[src/rtl/keccak_digest_axis_tx.sv]
// keccak_digest_axis_tx
// Captures the final Keccak state and streams the SHA-3 digest out over an
// AXI-Stream master, DATA_WIDTH bits per beat, least significant beat first.
// The lane mapping matches the input packer, so the stream can be looped back.

module keccak_digest_axis_tx #(
  parameter int DATA_WIDTH = 16
) (
  input  logic                     ACLK,
  input  logic                     ARESETn,
  input  logic [0:4][0:4][63:0]    S_in,
  input  logic                     start,
  input  logic [1:0]               mode,
  input  logic                     M_TREADY,
  output logic [DATA_WIDTH-1:0]    M_TDATA,
  output logic                     M_TVALID,
  output logic                     M_TLAST,
  output logic [1:0]               M_TUSER,
  output logic                     busy,
  output logic                     done,
  output logic                     start_drop
);

  // Only 8-, 16- and 32-bit beats tile every digest length exactly.
  if (!(DATA_WIDTH == 8 || DATA_WIDTH == 16 || DATA_WIDTH == 32)) begin : g_bad_width
    $error("keccak_digest_axis_tx: DATA_WIDTH must be 8, 16 or 32");
  end

  typedef enum logic {IDLE, SEND} state_t;

  state_t       state_q, state_d;
  logic [511:0] hold_q;      // digest bits still to send, next beat in the LSBs
  logic [5:0]   cnt_q;       // index of the beat currently presented
  logic [1:0]   user_q;      // mode of the digest in flight
  logic         done_q;
  logic         drop_q;

  logic [511:0] flat_lo;
  logic [5:0]   last_idx;
  logic         hs;
  logic         last_hs;
  logic         unused_lanes;

  // Index of the final beat for a given mode: digest bits / beat width - 1.
  function automatic logic [5:0] last_index(input logic [1:0] m);
    int d;
    case (m)
      2'd0:    d = 224;
      2'd1:    d = 256;
      2'd2:    d = 384;
      default: d = 512;
    endcase
    return 6'(d / DATA_WIDTH - 1);
  endfunction

  // Lanes x+5y = 0..7 form the low 512 bits of the flattened state; the
  // rest of the sponge never reaches the digest.
  always_comb begin
    flat_lo = '0;
    for (int i = 0; i < 8; i++) begin
      flat_lo[64*i +: 64] = S_in[i % 5][i / 5];
    end
  end

  assign unused_lanes = ^S_in;

  assign last_idx = last_index(user_q);
  assign hs       = (state_q == SEND) && M_TREADY;
  assign last_hs  = hs && (cnt_q == last_idx);

  // Next-state logic: a start opens a digest, the last handshake closes it.
  // NOTE: every combinational output gets a default first so no path can infer a latch.
  always_comb begin
    state_d = state_q;
    case (state_q)
      IDLE:    if (start)   state_d = SEND;
      SEND:    if (last_hs) state_d = IDLE;
      default: state_d = IDLE;
    endcase
  end

  // State register.
  // NOTE: sequential state uses non-blocking assignments so all flops update together.
  always_ff @(posedge ACLK or negedge ARESETn) begin
    if (!ARESETn) state_q <= IDLE;
    else          state_q <= state_d;
  end

  // Datapath: load on an accepted start, shift one beat per handshake.
  // The counter holds at the last index instead of stepping past it, so a
  // 64-beat digest never needs a seventh bit.
  // NOTE: the 512-bit holding register is reset too, so TDATA reads 0 out of reset.
  always_ff @(posedge ACLK or negedge ARESETn) begin
    if (!ARESETn) begin
      hold_q <= '0;
      cnt_q  <= '0;
      user_q <= '0;
    end else if (state_q == IDLE && start) begin
      hold_q <= flat_lo;
      cnt_q  <= '0;
      user_q <= mode;
    end else if (hs) begin
      hold_q <= hold_q >> DATA_WIDTH;
      if (!last_hs) cnt_q <= cnt_q + 6'd1;
    end
  end

  // Status pulses: done after the final handshake, start_drop for a start
  // that arrived mid-digest.
  always_ff @(posedge ACLK or negedge ARESETn) begin
    if (!ARESETn) begin
      done_q <= 1'b0;
      drop_q <= 1'b0;
    end else begin
      done_q <= last_hs;
      drop_q <= start && (state_q == SEND);
    end
  end

  assign M_TVALID   = (state_q == SEND);
  assign M_TLAST    = (state_q == SEND) && (cnt_q == last_idx);
  assign M_TDATA    = hold_q[DATA_WIDTH-1:0];
  assign M_TUSER    = user_q;
  assign busy       = (state_q == SEND);
  assign done       = done_q;
  assign start_drop = drop_q;

endmodule

[config.mk]
export PLATFORM = ihp-sg13g2
export DESIGN_NAME = keccak_digest_axis_tx
export DESIGN_NICKNAME = d
export VERILOG_FILES = /design/src/rtl/keccak_digest_axis_tx.sv
export SDC_FILE = /design/constraint.sdc
export NUM_CORES = 1
export LEC_CHECK = 0
export BUFFER_PORTS_ARGS = -buffer_cell sg13g2_buf_2
export CAP_MARGIN = 15
export CORE_AREA = 22 22 528 531
export CTS_BUF_LIST = sg13g2_buf_16
export DETAILED_ROUTE_END_ITERATION = 10
export DIE_AREA = 0 0 550 553
export SETUP_SLACK_MARGIN = 0.3
export SLEW_MARGIN = 20
export SYNTH_ARGS = -nofsm -noshare
export SYNTH_HDL_FRONTEND = slang
export SYNTH_SLANG_ARGS = --single-unit
[constraint.sdc]
create_clock -name ACLK -period 2.2 [get_ports ACLK]
set_input_delay 0.33 -clock ACLK [delete_from_list [all_inputs] [get_ports ACLK]]
set_output_delay 0.33 -clock ACLK [all_outputs]
set_load 0.01 [all_outputs]
==> run metrics, run 1 <==
initial antenna violation count 45; first-pass GRT wire length ~210000 um; r2r endpoint hold_q[309]; Routed Metal2 length 67100 um; # DRC 0; min-delay src S_in[833]; most common cell after layout, fill and taps aside buf_2; H-tree Lvls 4; Leak about 13000 nW; r2r startpoint M_TVALID; Slew headroom 0.878; DP HPWL 127000 um; worst hold path endpoint hold_q[449]; CTS tree done; tapcell count 0; final hold viol count 0; wire per inst between 30 and 40 um; simple-gate share of the synthesized area 0.184; max-fanout violation count 1; commonest cells after routing, fill and taps aside buf_2 (575), nand2_1 (533), dfrbpq_1 (523); skew final 13.4 ps; root buffer selected by CTS buf_16; sequential area share after synthesis 0.549; # nets final 5358; Pwr Density between 600 and 700 nW/um^2; Worst-Skew Late Latency roughly 360 ps; layout cell share with drive strength beyond 1 0.185; Overflow after GRT 0; peak supply drop between 20 and 25 mV; via count 23000; Clk pin slew, worst setup/hold paths roughly 20 ps; internal reg-to-reg setup slack 530 ps; Hold Path Class in2reg; Yosys cell types 24; fin. max-slew vios 0; I/O pins 1629; unrepaired setup endpoints after global routing no; final wirelength 150000 um; Worst setup EP type register; worst endpoint required time 2420 ps; Synth Net Count about 4500; Compound-Gate Fraction of Synth Area 0.199; post-layout util 0.224; Final period util 0.760; cells after synthesis 2852; max-cap violations 0; Yosys Warn Count 1; final hold slack 134 ps; IO Port Bufs 540; main combinational cell family by area after synthesis compound AO/OA/AOI/OAI gates; multiplexer area fraction after synthesis 0.000778; synthesized flop and latch total 523; r2r worst-path depth 8; crit path kind reg2reg; synthesized cell area between 40000 and 50000 sq um; Total GRT Usage 0.0627; die area 304000 sq um; Die W 550 um; XOR/XNOR share of the synthesized area 0.000622; minimum clock period after layout 1670 ps; fillers ~18000; initial DRC count 1096; vias in the first global route roughly 24000; max frequency 0.598 GHz; Area growth, synth to finish 23.2%; status complete, but fails checks; area of the core 256000 sq um; Worst-Margin Slew 306 ps; Core Rows 134; Worst EP arrival between 1500 and 2000 ps; CTS max path bufs 3; final setup vio count 0; crit-path max FO 8; Avg Vias per Cell 6.12; Routed Antenna Nets 0; TritonCTS buffer count between 80 and 90; GPL Wtd Cong 0.648; drt pass-1 iters 5; Resized cells post-CTS 0; Metal4 wire length a little under 4000 um; setup_tns 0 ps; CP Launch Type register; clock sinks 523; die span in y 553 um; Starting Density 0.182; wire length on Metal3 around 79000 um; depth of the worst hold-timing path 3; mean post-synth cell area 16.4 sq um; failing checks max-fanout violations; largest net degree at the start of global routing 17
-- metal layers --
| layer | vias to the layer above | share of wire | global-route usage |
|---|---|---|---|
| Metal5 | - | 0.0035 | 0 |
| Metal3 | 534 | 0.52 | 0.119 |
| Metal2 | 10600 | 0.45 | 0.129 |
| Metal4 | 72 | 0.026 | 0.00272 |
| Metal1 | 11800 | - | - |
-- sequential cells by signal, summed over array words and instances, names as in the netlist --
register	count
start_drop	1
hold_q	512
cnt_q	6
M_TVALID	1
M_TUSER	2
done	1
-- critical path, stage by stage (launching register included) --
cell	delay (ps)
dfrbpq_1	320
nor2b_1	250
buf_8	170
buf_1	120
buf_1	140
buf_1	190
buf_1	200
nand2_1	90
o21ai_1	40
-- synth_stat cells --
cell type	instances	share of area
o21ai_1	502	0.098
nor2b_1	5	0.00097
xnor2_1	2	0.00062
mux2_1	2	0.00078
buf_1	28	0.0044
and2_1	498	0.097
nor2_1	4	0.00062
and2_2	1	0.00023
inv_1	1	0.00012
dfrbpq_1	523	0.55
or3_1	2	0.00054
and3_2	1	0.00027
a21oi_1	514	0.10
a21oi_2	2	0.00062
a21o_1	1	0.00027
buf_4	27	0.0084
nand2_1	533	0.083
nand3_1	6	0.0012
nand3b_1	1	0.00027
a22oi_1	1	0.00023
nand4_1	1	0.00023
buf_2	147	0.029
buf_8	49	0.025
nand2b_1	1	0.00019
-- cell type report --
cell class / count / area [sq um] / area share
Antenna cell: 4 / 21.8 / 0.000379
Inverter: 1 / 5.44 / 0.0000947
Clock buffer: 98 / 4450 / 0.0774
Timing Repair Buffer: 1066 / 9430 / 0.164
Sequential cell: 523 / 25600 / 0.446
Multi-Input combinational cell: 2077 / 17900 / 0.312
-- per-stage QoR --
stage	instance area, sq um	power [W]	std cells	setup WS [ps]
after floorplan	46600	0.0251	2852	1080
after global placement	52300	0.0276	3624	413
after detailed placement	52300	0.0278	3624	399
after CTS	57400	0.0374	3765	406
after global routing	57500	0.0390	3769	310
final	57500	0.0374	3769	528
-- cells by family after synthesis --
kind of cell | after synthesis
compound gates | 1020
xor+xnor | 2
buf+inv | 252
flops | 523
mux | 2
simple gates | 1053
-- worst max-delay path by stage --
stage	startpoint	endpoint	slack [ps]	depth (start not counted)
4_1_cts	M_TVALID	hold_q[82]	410	8
6_report	M_TVALID	hold_q[309]	530	8
3_3_place_gp	start	hold_q[251]	410	8
3_5_place_dp	start	hold_q[250]	400	8
2_1_floorplan	M_TREADY	cnt_q[5]	1080	7
5_1_grt	M_TVALID	hold_q[250]	310	7
-- timing repair --
action	CTS	global route
hold endpoints to repair	43	0
setup buffers	0	0
hold buffers	43	0
-- where the power goes --
group	internal (W)	switching [W]
sequential	0.0190	0.00168
combinational	0.00308	0.00394
clock	0.00646	0.00316
Note: power is estimated with default switching activity, not from simulation.
==> run 2: changes to the inputs <==
==> constraint.sdc (replaced) <==
create_clock -name ACLK -period 1.4 [get_ports ACLK]
set_input_delay 0.21 -clock ACLK [delete_from_list [all_inputs] [get_ports ACLK]]
set_output_delay 0.21 -clock ACLK [all_outputs]
set_load 0.01 [all_outputs]
==> run 2 against run 1 <==
Against the previous run: the run still ends with max-fanout violations unresolved; via count is 18% higher; sequential cell count unchanged; largest power group unchanged; die area stayed put; register-to-register slack lost 520 ps.
==> run metrics, run 2 (synthesized netlist as in run 1, its figures left out) <==
status complete, but fails checks; failing checks max-fanout violations; fin. max-slew vios 0 (unchanged); final setup vio count 0 (unchanged); CP dominant cell by count buf_16; final hold slack 57.4 ps (-77.0 ps); crit-path max FO 5 (-3); CP Launch Type register; commonest cells after routing, fill and taps aside buf_2 (643), dfrbpq_1 (517), dlygate4sd3_1 (504); via count 27300 (+18%); Top Family by Delay on Critical Path buffers and inverters; initial antenna violation count 47 (+4.4%); worst endpoint required time 1600 ps (-820 ps); Avg Vias per Cell 6.22 (+1.7%); Worst setup EP type register; Overflow after GRT 0 (unchanged); dpl cells 3691 (+1.8%); drt pass-1 iters 5 (unchanged); first-pass GRT wire length 240000 um (+16%); I/O pins 1629 (unchanged); Hold Path Class in2reg; most common cell after layout, fill and taps aside buf_2; Worst EP arrival 1590 ps (-300 ps); Critical Path, Cell by Cell buf_8 -> and2_2 -> buf_16 -> buf_16 -> buf_16 -> buf_16 -> buf_16 -> buf_16 -> buf_16 -> and2_1 -> a21oi_2 -> o21ai_1; TritonCTS buffer count 83 (unchanged); Placed Area 54800 sq um (+4.9%); setup_tns 0 ps (unchanged); die span in y 553 um (unchanged); post-layout util 0.297 (+0.0730); Crit path largest cell delay 190 ps (-130 ps); Worst-Skew Late Latency 360 ps (about the same); Pwr Density 872 nW/um^2 (+34%); max-fanout violation count 1 (unchanged); final hold viol count 0 (unchanged); Starting Density 0.182 (unchanged); Core Rows 134 (unchanged); r2r startpoint M_TVALID; Total GRT Usage 0.0726 (+0.00987); tapcell count 0 (unchanged); Worst-Margin Slew 414 ps (+108 ps); largest register by flop count hold_q; unrepaired setup endpoints after global routing yes; Clk pin slew, worst setup/hold paths 30 ps (about the same); vias in the first global route 27100 (+13%); max-cap violations 0 (unchanged); wire per inst 41.2 um (+3.1%); die area 304000 sq um (unchanged); slowest cell on the critical path dfrbpq_2; H-tree Lvls 4 (unchanged); Die W 550 um (unchanged); largest net degree at the start of global routing 17 (unchanged); Area growth, synth to finish 63.3%; # nets final 5967 (+11%); min-delay src S_in[1539]; clock sinks 523 (unchanged); number of flip-flops in the largest register 512 (unchanged); max frequency 0.718 GHz (+20%); minimum clock period after layout 1390 ps (-280 ps); initial DRC count 1993 (+82%); skew final 17.8 ps (+4.44 ps); Buf+Inv Stages, Crit Path 8 (+3); DP HPWL 129000 um (+1.6%); CTS tree done; area of the core 256000 sq um (unchanged); Final period util 0.994 (+0.234); peak supply drop 21.7 mV (+7.3%); crit path kind reg2reg; Leak 12200 nW (-4.8%); Routed Antenna Nets 0 (unchanged); # DRC 0 (unchanged); Slew headroom 0.835 (-0.0432); crit path from M_TVALID; CTS max path bufs 3 (unchanged); post-route cell area 76200 sq um (+33%); final wirelength 180000 um (+20%); IO Port Bufs 540 (unchanged); root buffer selected by CTS buf_16; fin cells 4384 (+16%); fillers 16200 (-8.9%); layout cell share with drive strength beyond 1 0.326 (+0.142); GPL Wtd Cong 0.652 (+0.59%)
[run 2: changes by cell type in the layout (fill, tap and decap cells not counted), sizes merged]
cell,change
antennanp,+6
dlygate4sd3,+461
buf,+148
[run 2: power by group]
part,internal [W],total [W],switching (W)
clock,0.0102,0.0152,0.00500
sequential,0.0299,0.0328,0.00285
combinational,0.0104,0.0185,0.00805
total,0.0505,0.0664,0.0159
[run 2: layer usage]
metal,wire length (um),global-route usage
Metal4,11500,0.00938
Metal2,84000,0.160
Metal3,84100,0.124
Metal5,854,0.000332
[run 2: path summary, 6_finish.rpt]
check                      cells after the start           to  slack, ps
max in group asynchronous                      4   hold_q[46]        460
setup / recovery                              12  hold_q[454]          8
hold / removal                                 3    hold_q[3]         60
min in group asynchronous                      2  hold_q[464]        500
hold reg to reg                                2  hold_q[496]        290
setup reg to reg                              12  hold_q[454]          8
[run 2: repair_timing]
| action | in CTS | in global routing |
|---|---|---|
| setup buffers | 29 | 52 |
| setup endpoints to repair | 517 | 527 |
| pin swaps | 71 | 152 |
| hold buffers | 494 | 10 |
| endpoints found under the hold margin | 494 | 10 |
| resized for setup | 497 | 431 |
[run 2: per-stage QoR]
step,worst slack [ps],total power (W)
after floorplan,329,0.0394
after global placement,56.0,0.0443
after detailed placement,-144,0.0446
after CTS,-13.4,0.0636
after global routing,-77.1,0.0690
final,8.01,0.0664
[run 2: final cells by class]
| cell class | count | area, sq um | share of cell area |
|---|---|---|---|
| diodes | 10 | 54.4 | 0.000715 |
| clock buffers | 98 | 4450 | 0.0584 |
| inverters | 1 | 5.44 | 0.0000715 |
| multi-input cells | 2077 | 19300 | 0.254 |
| flip-flops and latches | 523 | 25600 | 0.337 |
| repair buffers | 1675 | 26700 | 0.351 |
[run 2: worst reg2reg max path, stage by stage (launching register included)]
cell and delay [ps]:
dfrbpq_2 190, buf_8 80, and2_2 160, buf_16 110, buf_16 70, buf_16 60, buf_16 70, buf_16 70
buf_16 70, buf_16 60, and2_1 90, a21oi_2 30, o21ai_1 160
